File: src/rtl/hazard_ctrl.sv
// Pipeline hazard controller for the 16-bit five-stage core: load-use, branch flush,
// data-memory wait/timeout, registered EX forwarding selects and perf counters.
module hazard_ctrl #(
    parameter int unsigned MEM_TIMEOUT = 255,
    parameter int unsigned CNT_W       = 16
) (
    input  logic             clk,
    input  logic             reset,
    input  logic [3:0]       rs1_id,
    input  logic [3:0]       rs2_id,
    input  logic             uses_rs1_id,
    input  logic             uses_rs2_id,
    input  logic [3:0]       rd_ex,
    input  logic             regWrite_ex,
    input  logic [1:0]       resultSrc_ex,
    input  logic             pcSrc_ex,
    input  logic [3:0]       rd_mem,
    input  logic             regWrite_mem,
    input  logic             memAccess_mem,
    input  logic             mem_ready,
    output logic             stall_if,
    output logic             stall_id,
    output logic             stall_ex,
    output logic             stall_mem,
    output logic             flush_id,
    output logic             flush_ex,
    output logic [1:0]       fwdA_ex,
    output logic [1:0]       fwdB_ex,
    output logic             busy,
    output logic             mem_err,
    output logic [CNT_W-1:0] stall_cnt,
    output logic [CNT_W-1:0] flush_cnt
);

    localparam int unsigned WAIT_W = 8;
    localparam logic [WAIT_W-1:0] TIMEOUT_CNT = WAIT_W'(MEM_TIMEOUT);
    localparam logic [1:0] FWD_RF  = 2'b00;
    localparam logic [1:0] FWD_EXM = 2'b10;
    localparam logic [1:0] FWD_MWB = 2'b01;
    localparam logic [1:0] SRC_LOAD = 2'b01;

    typedef enum logic {
        RUN      = 1'b0,
        MEM_WAIT = 1'b1
    } state_e;

    state_e             state_q, state_d;
    logic [WAIT_W-1:0]  wait_cnt_q, wait_cnt_d;
    logic               mem_err_q, mem_err_d;
    logic [1:0]         fwd_a_q, fwd_a_d;
    logic [1:0]         fwd_b_q, fwd_b_d;
    logic [CNT_W-1:0]   stall_cnt_q, stall_cnt_d;
    logic [CNT_W-1:0]   flush_cnt_q, flush_cnt_d;

    logic freeze;
    logic branch;
    logic loaduse;
    logic ex_m1, ex_m2, mem_m1, mem_m2;

    // r0 is hardwired zero, so it never creates a dependency
    function automatic logic reg_match(input logic [3:0] rd, input logic [3:0] src,
                                       input logic uses);
        return uses && (rd == src) && (rd != 4'd0);
    endfunction

    // Hazard detection, highest priority first
    always_comb begin
        ex_m1   = reg_match(rd_ex, rs1_id, uses_rs1_id);
        ex_m2   = reg_match(rd_ex, rs2_id, uses_rs2_id);
        mem_m1  = reg_match(rd_mem, rs1_id, uses_rs1_id);
        mem_m2  = reg_match(rd_mem, rs2_id, uses_rs2_id);
        freeze  = memAccess_mem && !mem_ready && (wait_cnt_q < TIMEOUT_CNT);
        branch  = pcSrc_ex && !freeze;
        loaduse = regWrite_ex && (resultSrc_ex == SRC_LOAD) && (ex_m1 || ex_m2)
                  && !freeze && !branch;
    end

    // Pipeline register controls; forced quiet while reset is held
    always_comb begin
        stall_if  = 1'b0;
        stall_id  = 1'b0;
        stall_ex  = 1'b0;
        stall_mem = 1'b0;
        flush_id  = 1'b0;
        flush_ex  = 1'b0;
        if (reset) begin
            if (freeze) begin
                stall_if  = 1'b1;
                stall_id  = 1'b1;
                stall_ex  = 1'b1;
                stall_mem = 1'b1;
            end else if (branch) begin
                flush_id  = 1'b1;
                flush_ex  = 1'b1;
            end else if (loaduse) begin
                stall_if  = 1'b1;
                stall_id  = 1'b1;
                flush_ex  = 1'b1;
            end
        end
    end

    // Memory wait FSM; an expired wait releases the pipeline and latches the error
    always_comb begin
        state_d    = state_q;
        wait_cnt_d = wait_cnt_q;
        mem_err_d  = mem_err_q;
        unique case (state_q)
            RUN: begin
                if (freeze) begin
                    state_d    = MEM_WAIT;
                    wait_cnt_d = WAIT_W'(1);
                end
            end
            MEM_WAIT: begin
                if (freeze) begin
                    wait_cnt_d = wait_cnt_q + WAIT_W'(1);
                end else begin
                    state_d    = RUN;
                    wait_cnt_d = '0;
                    if (!mem_ready && (wait_cnt_q == TIMEOUT_CNT)) begin
                        mem_err_d = 1'b1;
                    end
                end
            end
            default: begin
                state_d    = RUN;
                wait_cnt_d = '0;
            end
        endcase
    end

    // Forward selects follow the instruction entering EX; EXE/MEM beats MEM/WB
    always_comb begin
        fwd_a_d = fwd_a_q;
        fwd_b_d = fwd_b_q;
        if (flush_ex) begin
            fwd_a_d = FWD_RF;
            fwd_b_d = FWD_RF;
        end else if (!stall_ex) begin
            if (regWrite_ex && ex_m1)        fwd_a_d = FWD_EXM;
            else if (regWrite_mem && mem_m1) fwd_a_d = FWD_MWB;
            else                             fwd_a_d = FWD_RF;
            if (regWrite_ex && ex_m2)        fwd_b_d = FWD_EXM;
            else if (regWrite_mem && mem_m2) fwd_b_d = FWD_MWB;
            else                             fwd_b_d = FWD_RF;
        end
    end

    // Saturating performance counters
    always_comb begin
        stall_cnt_d = stall_cnt_q;
        flush_cnt_d = flush_cnt_q;
        if (stall_if && (stall_cnt_q != '1)) stall_cnt_d = stall_cnt_q + CNT_W'(1);
        if (branch && (flush_cnt_q != '1))   flush_cnt_d = flush_cnt_q + CNT_W'(1);
    end

    always_ff @(posedge clk) begin
        if (!reset) begin
            state_q     <= RUN;
            wait_cnt_q  <= '0;
            mem_err_q   <= 1'b0;
            fwd_a_q     <= FWD_RF;
            fwd_b_q     <= FWD_RF;
            stall_cnt_q <= '0;
            flush_cnt_q <= '0;
        end else begin
            state_q     <= state_d;
            wait_cnt_q  <= wait_cnt_d;
            mem_err_q   <= mem_err_d;
            fwd_a_q     <= fwd_a_d;
            fwd_b_q     <= fwd_b_d;
            stall_cnt_q <= stall_cnt_d;
            flush_cnt_q <= flush_cnt_d;
        end
    end

    assign fwdA_ex   = fwd_a_q;
    assign fwdB_ex   = fwd_b_q;
    assign busy      = (state_q == MEM_WAIT);
    assign mem_err   = mem_err_q;
    assign stall_cnt = stall_cnt_q;
    assign flush_cnt = flush_cnt_q;

endmodule
File: config.mk
export PLATFORM = ihp-sg13g2
export DESIGN_NAME = hazard_ctrl
export DESIGN_NICKNAME = d
export VERILOG_FILES = /design/src/rtl/hazard_ctrl.sv
export SDC_FILE = /design/constraint.sdc
export NUM_CORES = 1
export LEC_CHECK = 0
export ABC_AREA = 1
export BUFFER_PORTS_ARGS = -buffer_cell sg13g2_buf_1
export CAP_MARGIN = 20
export CORE_ASPECT_RATIO = 1.1
export CORE_UTILIZATION = 30
export CTS_BUF_LIST = sg13g2_buf_4 sg13g2_buf_8 sg13g2_buf_16
export CTS_CLUSTER_SIZE = 7
export DETAILED_ROUTE_END_ITERATION = 6
export HOLD_SLACK_MARGIN = 0.08
export PLACE_DENSITY = 0.46
export SLEW_MARGIN = 30
export SYNTH_ARGS = -nofsm -noshare
export SYNTH_HDL_FRONTEND = slang
export SYNTH_SLANG_ARGS = --single-unit
File: constraint.sdc
create_clock -name clk -period 2.1 [get_ports clk]
set_clock_uncertainty 0.15 [all_clocks]
set_input_delay 0.315 -clock clk [delete_from_list [all_inputs] [get_ports clk]]
set_output_delay 0.315 -clock clk [all_outputs]
set_load 0.02 [all_outputs]
# Word level (Yosys, flattened, before mapping)
# Cells that the tools add are included.
dict set report totals {
  out_inout_bits 44
  ff_bits 46
  inputBits 27
  wordCells 72
}
dict set report op_classes {
  reduce_logical 30
  bitwise 3
  mux 19
  order_cmp 1
  eq_ne 9
  n_addsub 3
}
# op n
set op_table {}
lappend op_table {{16-bit by 1-bit adder with 16-bit output (second input constant)} 2}
lappend op_table {{16-bit inequality test (second input constant)} 2}
lappend op_table {{1-bit logical AND} 22}
lappend op_table {{4-bit equality test} 4}
lappend op_table {{8-bit 2-to-1 mux} 2}
lappend op_table {{8-bit one-hot mux with 2 select lines} 1}
lappend op_table {{1-bit 2-to-1 mux} 14}
lappend op_table {{8-bit by 1-bit adder with 8-bit output (second input constant)} 1}
lappend op_table {{8-bit equality test (second input constant)} 1}
lappend op_table {{8-bit less-than comparator (second input constant)} 1}
lappend op_table {{4-bit nonzero test} 2}
lappend op_table {{2-bit 2-to-1 mux} 2}
lappend op_table {{1-bit logical NOT} 3}
lappend op_table {{1-bit NOT} 3}
lappend op_table {{3-bit AND reduction} 1}
lappend op_table {{2-bit by 1-bit equality test with 1-bit output (second input constant)} 1}
lappend op_table {{2-bit inequality test (second input constant)} 1}
lappend op_table {{2-bit OR reduction} 1}
lappend op_table {{1-bit logical OR} 1}

# Logic depth before layout (Yosys ltp)
# Gate-level depths: netlist (run 1).
dict set report logic_depth {
  word_depth 12
  mapped_depth 15
}

# Worst setup path after synthesis (run 1)
# Ideal clock, no wire load.
dict set report synth_timing {
  path_type {flip-flop to flip-flop}
  from {register flush_cnt_q[0], in the netlist flush_cnt[0]}
  to {register flush_cnt_q[13], in the netlist flush_cnt[13]}
  required_ns 1.827
  synth_period_minus_slack_ns 1.892
  path_stages_with_launch 13
  setup_ns 0.123
  path_buffers 2
  path_slack_ns 0.208
  t_arrival_ns 1.619
  path_cell_list {dfrbpq_1 -> nand2_1 -> nor3_2 -> nand4_1 -> nor3_2 -> nand4_1 -> nor3_1 -> nand3_1 -> buf_2 -> buf_2 -> nand2_1 -> nand2_1 -> a21oi_1}
}
dict set report synth_between {
  elab_chain_cells 2
}
# item line
set synth_rtl {}
lappend synth_rtl {{start: declaration} 53} ;# logic [CNT_W-1:0] flush_cnt_q, flush_cnt_d;
lappend synth_rtl {{start signal: assignment} 174} ;# flush_cnt_q <= flush_cnt_d;
lappend synth_rtl {{parallel branches: the longest is 2 deep, another holds 16-bit by 1-bit adder with 16-bit output} n/a}
# Parallel ways; which one is timed is not known.
# A chain may end at the register's enable or synchronous reset.

# Worst setup path in the final report (run 1)
dict set report layout_timing {
  from {register wait_cnt_q[0]}
  to {output flush_ex}
}
dict set report layout_between {
  elab_chain_cells 10
}
# item line
set layout_rtl {}
lappend layout_rtl {{start: declaration} 48} ;# logic [WAIT_W-1:0] wait_cnt_q, wait_cnt_d;
lappend layout_rtl {{start signal: assignment} 169} ;# wait_cnt_q <= wait_cnt_d;
lappend layout_rtl {{8-bit less-than comparator (*)} 72} ;# freeze = memAccess_mem && !mem_ready && (wait_cnt_q < TIMEOUT_CNT);
lappend layout_rtl {{1-bit logical AND (*)} 72}
lappend layout_rtl {{1-bit logical NOT} {73, 75}}
lappend layout_rtl {{1-bit logical AND} 73} ;# branch = pcSrc_ex && !freeze;
lappend layout_rtl {{1-bit logical NOT} 75} ;# && !freeze && !branch;
lappend layout_rtl {{1-bit logical AND} 75}
lappend layout_rtl {{1-bit 2-to-1 mux} 95} ;# end else if (loaduse) begin
lappend layout_rtl {{1-bit 2-to-1 mux} 92} ;# end else if (branch) begin
lappend layout_rtl {{1-bit 2-to-1 mux (*)} 87} ;# if (freeze) begin
lappend layout_rtl {{1-bit 2-to-1 mux (*)} 86} ;# if (reset) begin
lappend layout_rtl {{end: declaration} 26} ;# output logic flush_ex,
# Every way passes the cells marked *; elsewhere a longest branch is shown, timed or not.

==> results of run 1 <==
## worst max-delay path: cells and delay by family (launching register included)
kind                   cells  cell delay [ps]
AO/OA/AOI/OAI              1               80
AND/OR/NAND/NOR            8              600
buffers and inverters      4              330
flip-flops                 1              200
## through the flow
step,utilization,hold slack [ps],setup TNS [ps],power [mW],instances
after floorplan,-,120,0,1.38,410
after global placement,0.369,132,0,1.45,499
after detailed placement,0.369,134,0,1.45,499
after CTS,0.378,147,0,1.82,510
after global routing,0.389,153,-11.2,1.88,527
final,0.389,153,0,1.80,527
## where the power goes
part / switching [mW] / internal (mW) / total [mW]
combinational: 0.119 / 0.0743 / 0.193
sequential: 0.0205 / 1.22 / 1.24
clock: 0.203 / 0.161 / 0.364
total: 0.342 / 1.45 / 1.80
## path summary, 6_finish.rpt
check             cells past startpoint                       start                         end
setup / recovery                     13  wait_cnt_q[0]$_SDFFE_PN0P_                    flush_ex
hold / removal                        2  wait_cnt_q[2]$_SDFFE_PN0P_  wait_cnt_q[2]$_SDFFE_PN0P_
setup reg to reg                     12   stall_cnt[0]$_SDFFE_PN0P_   stall_cnt[6]$_SDFFE_PN0P_
hold reg to reg                       2  wait_cnt_q[2]$_SDFFE_PN0P_  wait_cnt_q[2]$_SDFFE_PN0P_
## kinds of logic (layout without fill, tap and decap cells)
group	Yosys count	count (layout)	synth area share
compound gates	31	31	0.0557
xor+xnor	32	32	0.0919
buf+inv	47	164	0.0596
flops	46	46	0.446
other cells	1	46	0.00144
simple gates	208	208	0.345
## sequential cells by signal (all words and copies together), names as in the netlist
signal and flops:
mem_err 1, busy 1, fwdA_ex 2, flush_cnt 16, stall_cnt 16, wait_cnt_q 8
fwdB_ex 2
## metal layers
metal	vias up	routed length, um	GRT usage	part of all wire
Metal1	1495	-	-	-
Metal2	1083	5410	0.129	0.53
Metal3	19	4780	0.0856	0.47
Metal4	0	65	0	0.0063
Metal5	-	0	0	0
## cell usage in the layout (no fill, tap or decap), types with 8 or more instances in the layout
master and instances:
tiehi 46, nand2_1 46, xnor2_1 22, buf_2 12
o21ai_1 10, xor2_1 10, buf_1 104, nand2_2 8
nor3_1 10, nor2_1 66, inv_1 35, dfrbpq_1 44
buf_4 9, a21oi_1 21, nand3_1 45
## area by class of cell
type                    instances  share of cell area
clock buffers                   9              0.0206
clock inverters                 2             0.00172
inverters                      36              0.0317
multi-input cells             271               0.398
flip-flops and latches         46               0.356
tie cells                      46              0.0526
repair buffers                117               0.140
## Yosys cell counts
master / n / area share
nor2_1: 66 / 0.095
xnor2_1: 22 / 0.063
dfrbpq_1: 46 / 0.45
nand3b_1: 2 / 0.0050
and3_1: 1 / 0.0025
and2_1: 1 / 0.0018
nand3_1: 45 / 0.081
nor2b_1: 7 / 0.013
inv_2: 2 / 0.0029
nor3_2: 5 / 0.016
xor2_1: 10 / 0.029
buf_2: 4 / 0.0072
nor3_1: 12 / 0.022
nand2_1: 50 / 0.072
o21ai_1: 10 / 0.018
nand2_2: 4 / 0.0086
nand2b_1: 7 / 0.013
buf_1: 5 / 0.0072
tiehi: 1 / 0.0014
inv_1: 34 / 0.037
nand4_1: 6 / 0.013
nor4_1: 2 / 0.0043
buf_4: 2 / 0.0057
a21oi_1: 21 / 0.038
## timing repair
item | in CTS | in global routing
pin swaps | 0 | 4
endpoints found under the setup margin | 4 | 27
setup buffers | 0 | 17
resized for setup | 3 | 14
hold endpoints to repair | 0 | 0
==> results.sh, run 1 <==
export IMPL_synthDistinctLibCells=24
export IMPL_io_pins=71
export IMPL_period_share=0.916
export IMPL_vias=2597
export IMPL_cpMaxStageDelayCell="dfrbpq_2"
export IMPL_crit_path_max_fanout=4
export IMPL_fanout_violations=0
export IMPL_clock_latency_ps=240
export IMPL_hold_path_class="reg -> reg"
export IMPL_final_layout_size_suffix_gt1_frac=0.0816
export IMPL_cpPeakStageDelay_ps=200
export IMPL_drc=0
export IMPL_dp_slack_ps=103
export IMPL_ctsLongestPathBuffers=2
export IMPL_rows=35
export IMPL_finalWeightedCongestion=0.544
export IMPL_avgSynthCellArea_sq_um=13.8
export IMPL_grt_pass1_vias=2707
export IMPL_critical_path_startpoint_type="flop"
export IMPL_postCtsHoldBufs=0
export IMPL_grt_ovfl_total=0
export IMPL_fin_ws_ps=177
export IMPL_yosysWarnings=1
export IMPL_setup_viol=0
export IMPL_cts_root_buf="buf_4"
export IMPL_slew_headroom=0.860
export IMPL_maxCapViolCount=0
export IMPL_clk_pin_slew_worst_paths_ps=50
export IMPL_cts_sinks=46
export IMPL_power_density_nw_per_um2=283
export IMPL_n_fill_cell=1102
export IMPL_final_max_slew_viol_count=0
export IMPL_leakagePower_nw=633
export IMPL_grt_max_degree=9
export IMPL_ctsHtreeMaxLevel=3
export IMPL_drtAntennaViolNets=0
export IMPL_grtUsageTotal=0.0521
export IMPL_diodes=0
export IMPL_multi_input_area_sq_um=2520
export IMPL_die_h_um=171
export IMPL_dpl_instance_area_sq_um=6030
export IMPL_dr_pass1_iters=4
export IMPL_rrSetupSlack_ps=200
export IMPL_cp_end_kind="output pin"
export IMPL_syn_area_sq_um=5050
export IMPL_grt_pass1_wl_mm=16.3
export IMPL_initial_core_util=0.310
export IMPL_fmax_ghz=0.520
export IMPL_syn_inst=365
export IMPL_worstMarginPinSlew_ps=351
export IMPL_vdd_ir_drop_max_v=0.00347
export IMPL_area_delta_synth_final_pct=25.6
export IMPL_avgRoutedWirePerCell_um=19.5
export IMPL_regArea_sq_um=2260
export IMPL_final_cell_area_sq_um=6340
export IMPL_core_area_sq_um=16300
export IMPL_period_minus_slack_ps=1920
export IMPL_die_area_sq_um=27200
export IMPL_status="finished clean"
export IMPL_io_buffer_count=70
export IMPL_dpl_hpwl_mm=8.15
export IMPL_taps=0
export IMPL_arrival_ps=1460
export IMPL_cts_tree="built"
export IMPL_cp_data_required_time_ps=1630
export IMPL_final_hold_violation_count=0
export IMPL_path_cells="nand2_1 > inv_1 > nand2_2 > nor3_2 > nand2_2 > nor2b_2 > nand2_1 > and3_1 > inv_1 > buf_2 > nand3_1 > o21ai_1 > buf_2"
export IMPL_cts_buffers=9
export IMPL_via_per_inst=4.93
export IMPL_die_x_um=159
export IMPL_totalWireLength_mm=10.3
export IMPL_final_nets=554
export IMPL_synth_seq_cells=46
export IMPL_grt_antenna_before_repair=0
export IMPL_seq_area_frac_synth=0.446
export IMPL_crit_type="reg -> out"
export IMPL_drtIter0Drc=75
No activity file was read; power rests on OpenSTA's default activity.
==> run 2, diff against run 1 <==
==> constraint.sdc (replaced) <==
create_clock -name clk -period 2.1 [get_ports clk]
set_clock_uncertainty 0.15 [all_clocks]
set_input_delay 0.525 -clock clk [delete_from_list [all_inputs] [get_ports clk]]
set_output_delay 0.525 -clock clk [all_outputs]
set_load 0.02 [all_outputs]
==> run 2 against run 1 <==
The flow now finishes with violations (negative setup slack). Design area grew 6.7%. Total power grew 1.2%. Critical path depth is the same. First-iteration DRC count grew 71%. Global-route usage grew 0.36 points. Fmax shrank 9.9%. Hold slack lost 4.9 ps. Clock power is essentially flat. Sequential share of layout area shrank 2.2 points. Worst setup slack lost 210 ps. Critical endpoint unchanged. Largest cell class unchanged.
==> results.sh, run 2 (synthesized netlist as in run 1, its figures left out) <==
export IMPL_cp_end_kind="output pin"
export IMPL_dr_wl_metal3_mm=4.85
export IMPL_die_x_um=159
export IMPL_fin_ws_ps=-34.2
export IMPL_io_pins=71
export IMPL_avgRoutedWirePerCell_um=19.4
export IMPL_cpPeakStageDelay_ps=120
export IMPL_power_density_nw_per_um2=269
export IMPL_grt_max_degree=9
export IMPL_leakagePower_nw=620
export IMPL_final_cell_area_sq_um=6770
export IMPL_crit_path_max_fanout=3
export IMPL_status="finished, violations left"
export IMPL_final_hold_violation_count=0
export IMPL_final_cell_mix="buf_1, nor2_1, tiehi"
export IMPL_crit_type="in -> out"
export IMPL_crit_path_frequent_cell="nand3_1"
export IMPL_hold_ws_ps=149
export IMPL_vias=2789
export IMPL_diodes=0
export IMPL_busiest_layer="Metal2"
export IMPL_crit_family="simple AND/OR/NAND/NOR gates"
export IMPL_dp_slack_ps=-37.5
export IMPL_metal4_length_um=247
export IMPL_power_total_mw=1.82
export IMPL_period_minus_slack_ps=2130
export IMPL_routedLengthmetal2_mm=5.68
export IMPL_path_cells="buf_16 > inv_8 > nand2_2 > nand3_1 > nor2_2 > nand3_1 > buf_1 > nand2_2 > nand3b_1 > inv_1 > nand3_1 > o21ai_1 > buf_2"
export IMPL_fanout_violations=0
export IMPL_cts_tree="built"
export IMPL_ctsLongestPathBuffers=2
export IMPL_core_area_sq_um=16300
export IMPL_setup_viol=3
export IMPL_use_metal3=0.0890
export IMPL_area_delta_synth_final_pct=34.0
export IMPL_violations="negative setup slack"
export IMPL_grt_antenna_before_repair=0
export IMPL_hold_path_class="reg -> reg"
export IMPL_grt_metal2_usage=0.139
export IMPL_die_h_um=171
export IMPL_final_common_cell="buf_1"
export IMPL_rsz0062_at_grt="true"
export IMPL_hold_path_cell_count=2
export IMPL_final_layout_size_suffix_gt1_frac=0.106
export IMPL_r2r_start="stall_cnt[0]$_SDFFE_PN0P_"
export IMPL_taps=0
export IMPL_vdd_ir_drop_max_v=0.00268
export IMPL_tns_ps=-74.8
export IMPL_cp_startpoint="rs2_id[2]"
export IMPL_dpl_hpwl_mm=8.25
export IMPL_grt_ovfl_total=0
export IMPL_drtIter0Drc=128
export IMPL_cts_root_buf="buf_4"
export IMPL_worstMarginPinSlew_ps=316
export IMPL_via_per_inst=5.02
export IMPL_path_buf_inv=5
export IMPL_cp_data_required_time_ps=1420
export IMPL_drtAntennaViolNets=0
export IMPL_totalWireLength_mm=10.8
export IMPL_use_metal4=0.00188
export IMPL_ctsHtreeMaxLevel=3
export IMPL_arrival_ps=1460
export IMPL_grtUsageTotal=0.0558
export IMPL_min_delay_start="wait_cnt_q[3]$_SDFFE_PN0P_"
export IMPL_rows=35
export IMPL_finalWeightedCongestion=0.542
export IMPL_critical_path_startpoint_type="input pin"
export IMPL_ff2ff_path_depth=11
export IMPL_timing_rr_end="stall_cnt[2]$_SDFFE_PN0P_"
export IMPL_io_buffer_count=70
export IMPL_cpMaxStageDelayCell="buf_2"
export IMPL_slew_headroom=0.874
export IMPL_maxCapViolCount=0
export IMPL_fmax_ghz=0.469
export IMPL_clk_pin_slew_worst_paths_ps=50
export IMPL_grt_pass1_vias=2891
export IMPL_dr_pass1_iters=4
export IMPL_die_area_sq_um=27200
export IMPL_period_share=1.02
export IMPL_cts_buffers=9
export IMPL_clock_latency_ps=240
export IMPL_grt_pass1_wl_mm=17.3
export IMPL_rrSetupSlack_ps=270
export IMPL_final_max_slew_viol_count=0
export IMPL_min_to="wait_cnt_q[3]$_SDFFE_PN0P_"
export IMPL_final_nets=583
export IMPL_dpl_instance_area_sq_um=6110
export IMPL_drc=0
export IMPL_cts_sinks=46
export IMPL_initial_core_util=0.310
run 2: cell types whose count changed in the layout (fill, tap and decap cells not counted), moves of 2 or more:
cell | previous run | this run
buf_1 | 104 | 128
buf_2 | 12 | 7
buf_8 | 1 | 9
inv_1 | 35 | 32
inv_2 | 3 | 5
nand2_1 | 46 | 43
nand2_2 | 8 | 11
nor2_1 | 66 | 63
nor2_2 | 0 | 3
run 2: worst min-delay path: stages (launching register included):
cell and delay (ps):
dfrbpq_1 180, a21oi_1 50, nor3_1 40
run 2: worst max path at each step:
stage	to	cells after the start	slack (ps)
2_1_floorplan	stall_if	11	10
3_3_place_gp	stall_id	11	-30
3_5_place_dp	flush_ex	12	-40
4_1_cts	stall_id	10	0.5
5_1_grt	stall_id	12	-110
6_report	flush_ex	13	-30
run 2: report_power, final:
group / internal (mW) / switching [mW]
Combinational: 0.0919 / 0.125
Sequential: 1.22 / 0.0200
Clock: 0.161 / 0.201
run 2: metrics by stage:
step / utilization / std cells
5_1_grt: 0.415 / 556
4_1_cts: 0.402 / 553
3_5_place_dp: 0.375 / 512
3_3_place_gp: 0.375 / 512
2_1_floorplan: - / 410
6_report: 0.415 / 556
run 2: what timing repair did:
action	in CTS	in global routing
setup buffers	30	12
hold buffers	0	0
endpoints found under the hold margin	0	0
gates resized for setup	18	31
endpoints found under the setup margin	6	34
pin swaps	8	13
run 2: layer usage:
layer / up-vias / part of all wire
Metal4: 0 / 0.023
Metal5: - / 0
Metal1: 1549 / -
Metal3: 50 / 0.45
Metal2: 1190 / 0.53
run 2: final cells by class:
cell class / count / area, sq um
inverters: 36 / 218
repair buffers: 146 / 1260
clock inverters: 2 / 10.9
clock buffers: 9 / 131
fillers: 1047 / 9550
tie cells: 46 / 334
flip-flops and latches: 46 / 2260
multi-input cells: 271 / 2560
==> run 3, diff against run 2 <==
- SETUP_SLACK_MARGIN: not set -> 0.1
==> run 3 against run 2 <==
The flow still finishes with violations (negative setup slack). First-iteration DRC count is 7.8% lower. Clock-buffer cell count stayed put. Hold slack better by 5.6 ps. Non-clock buffer count is 19 higher. Combinational power is 18% higher. Sequential cell count stayed put. Total power is 2.0% higher. Sequential power hardly changed. Worst setup slack worse by 180 ps. Wire length is 7.9% higher. Largest power group unchanged.
==> results.sh, run 3 (synthesized netlist as in run 1, its figures left out) <==
export IMPL_clk_pin_slew_worst_paths_ps=50
export IMPL_multi_input_area_sq_um=2560
export IMPL_slew_headroom=0.860
export IMPL_final_max_slew_viol_count=0
export IMPL_worstMarginPinSlew_ps=350
export IMPL_dpl_hpwl_mm=8.26
export IMPL_die_x_um=159
export IMPL_final_common_cell="buf_1"
export IMPL_vias=2858
export IMPL_fmax_ghz=0.432
export IMPL_totalWireLength_mm=11.6
export IMPL_leakagePower_nw=599
export IMPL_postCtsHoldBufs=0
export IMPL_grt_pass1_wl_mm=17.9
export IMPL_violations="negative setup slack"
export IMPL_crit_path_max_fanout=3
export IMPL_period_share=1.10
export IMPL_io_pins=71
export IMPL_clock_latency_ps=230
export IMPL_critical_path_startpoint_type="input pin"
export IMPL_final_nets=602
export IMPL_final_cells=575
export IMPL_ctsHtreeMaxLevel=3
export IMPL_cp_end_kind="flop"
export IMPL_drtAntennaViolNets=0
export IMPL_min_to="wait_cnt_q[3]$_SDFFE_PN0P_"
export IMPL_rrSetupSlack_ps=280
export IMPL_crit_type="in -> reg"
export IMPL_die_area_sq_um=27200
export IMPL_arrival_ps=2260
export IMPL_area_delta_synth_final_pct=42.0
export IMPL_core_area_sq_um=16300
export IMPL_power_density_nw_per_um2=259
export IMPL_r2r_start="flush_cnt[0]$_SDFFE_PN0P_"
export IMPL_final_hold_violation_count=0
export IMPL_io_buffer_count=70
export IMPL_grt_pass1_vias=2881
export IMPL_cts_root_buf="buf_4"
export IMPL_hold_path_class="reg -> reg"
export IMPL_cts_sinks=46
export IMPL_vdd_ir_drop_max_v=0.00211
export IMPL_final_cell_mix="buf_1, nor2_1, tiehi"
export IMPL_period_minus_slack_ps=2320
export IMPL_power_total_mw=1.86
export IMPL_cp_data_required_time_ps=2040
export IMPL_grtUsageTotal=0.0578
export IMPL_grt_max_degree=9
export IMPL_n_fill_cell=1055
export IMPL_via_per_inst=4.97
export IMPL_finalWeightedCongestion=0.576
export IMPL_setup_viol=6
export IMPL_final_layout_size_suffix_gt1_frac=0.137
export IMPL_min_delay_start="wait_cnt_q[3]$_SDFFE_PN0P_"
export IMPL_initial_core_util=0.310
export IMPL_ff2ff_path_depth=13
export IMPL_cts_tree="built"
export IMPL_status="finished, violations left"
export IMPL_avgRoutedWirePerCell_um=20.2
export IMPL_rows=35
export IMPL_die_h_um=171
export IMPL_ctsLongestPathBuffers=2
export IMPL_grt_ovfl_total=0
export IMPL_drtIter0Drc=118
export IMPL_cp_startpoint="rd_ex[3]"
export IMPL_fin_ws_ps=-217
export IMPL_hold_path_cell_count=2
export IMPL_grt_antenna_before_repair=0
export IMPL_place_inst=513
export IMPL_fanout_violations=0
export IMPL_drc=0
export IMPL_cts_buffers=9
export IMPL_regArea_sq_um=2260
export IMPL_dr_pass1_iters=4
export IMPL_diodes=0
export IMPL_maxCapViolCount=0
export IMPL_timing_rr_end="flush_cnt[0]$_SDFFE_PN0P_"
export IMPL_rsz0062_at_grt="true"
export IMPL_taps=0
[run 3: cell count changes in the layout (fill, tap and decap cells not counted), moves of 2 or more]
cell and change:
buf_1 +5, buf_16 +2, buf_2 +2, buf_8 +10
inv_1 -4, inv_2 +2, inv_4 +2
[run 3: worst max-delay path: stages]
cell and delay (ps):
buf_16 60, nor2_2 60, nand3_1 130, inv_2 60
nor2_2 30, nand3_1 40, buf_1 70, buf_1 60
buf_1 70, buf_1 70, buf_1 70, buf_1 70
buf_1 60, buf_1 60, buf_1 70, buf_1 70
buf_1 70, buf_1 60, buf_1 70, buf_1 80
buf_1 70, buf_1 60, buf_2 70, nand3_1 100
a21oi_1 100
[run 3: per-stage QoR]
step / setup TNS [ps] / worst slack [ps] / hold slack, ps / util / area, sq um
2_1_floorplan: 0 / 58.1 / 120 / - / 5410
6_report: -724 / -217 / 154 / 0.440 / 7180
4_1_cts: -4.07 / -3.12 / 150 / 0.418 / 6830
5_1_grt: -1220 / -324 / 161 / 0.440 / 7180
3_3_place_gp: -51.8 / -28.8 / 134 / 0.376 / 6140
3_5_place_dp: -460 / -82.6 / 136 / 0.376 / 6140
[run 3: what timing repair did]
item | 4_1_cts | 5_1_grt
setup buffers | 38 | 13
pin swaps | 19 | 17
setup endpoints to repair | 6 | 39
resized for setup | 41 | 39
cloned | 0 | 0
[run 3: worst max-delay path by stage]
stage / endpoint / slack [ps] / cells after the start
3_5_place_dp: stall_id / -80 / 12
2_1_floorplan: stall_if / 60 / 12
5_1_grt: fwdA_ex[0]$_SDFFE_PP0N_ / -320 / 25
4_1_cts: stall_id / -3 / 10
3_3_place_gp: stall_id / -30 / 10
6_report: fwdA_ex[0]$_SDFFE_PP0N_ / -220 / 25
[run 3: cell type report]
type	instances	area share
multi-input combinational	271	0.357
clock inverter	2	0.00152
sequential	46	0.315
clock buffer	9	0.0182
tie	46	0.0465
timing repair buffer	165	0.229
inverter	36	0.0324
[run 3: where the power goes]
part / switching [mW] / internal [mW] / total (mW)
Clock: 0.201 / 0.161 / 0.362
Combinational: 0.136 / 0.119 / 0.255
Sequential: 0.0195 / 1.22 / 1.24
[run 3: metal layers]
metal	wire (um)	global-route usage	share of wire	up-vias
Metal1	-	-	-	1589
Metal4	467	0.00274	0.040	0
Metal5	0	0	0	-
Metal3	5050	0.0908	0.43	72
Metal2	6110	0.146	0.53	1197
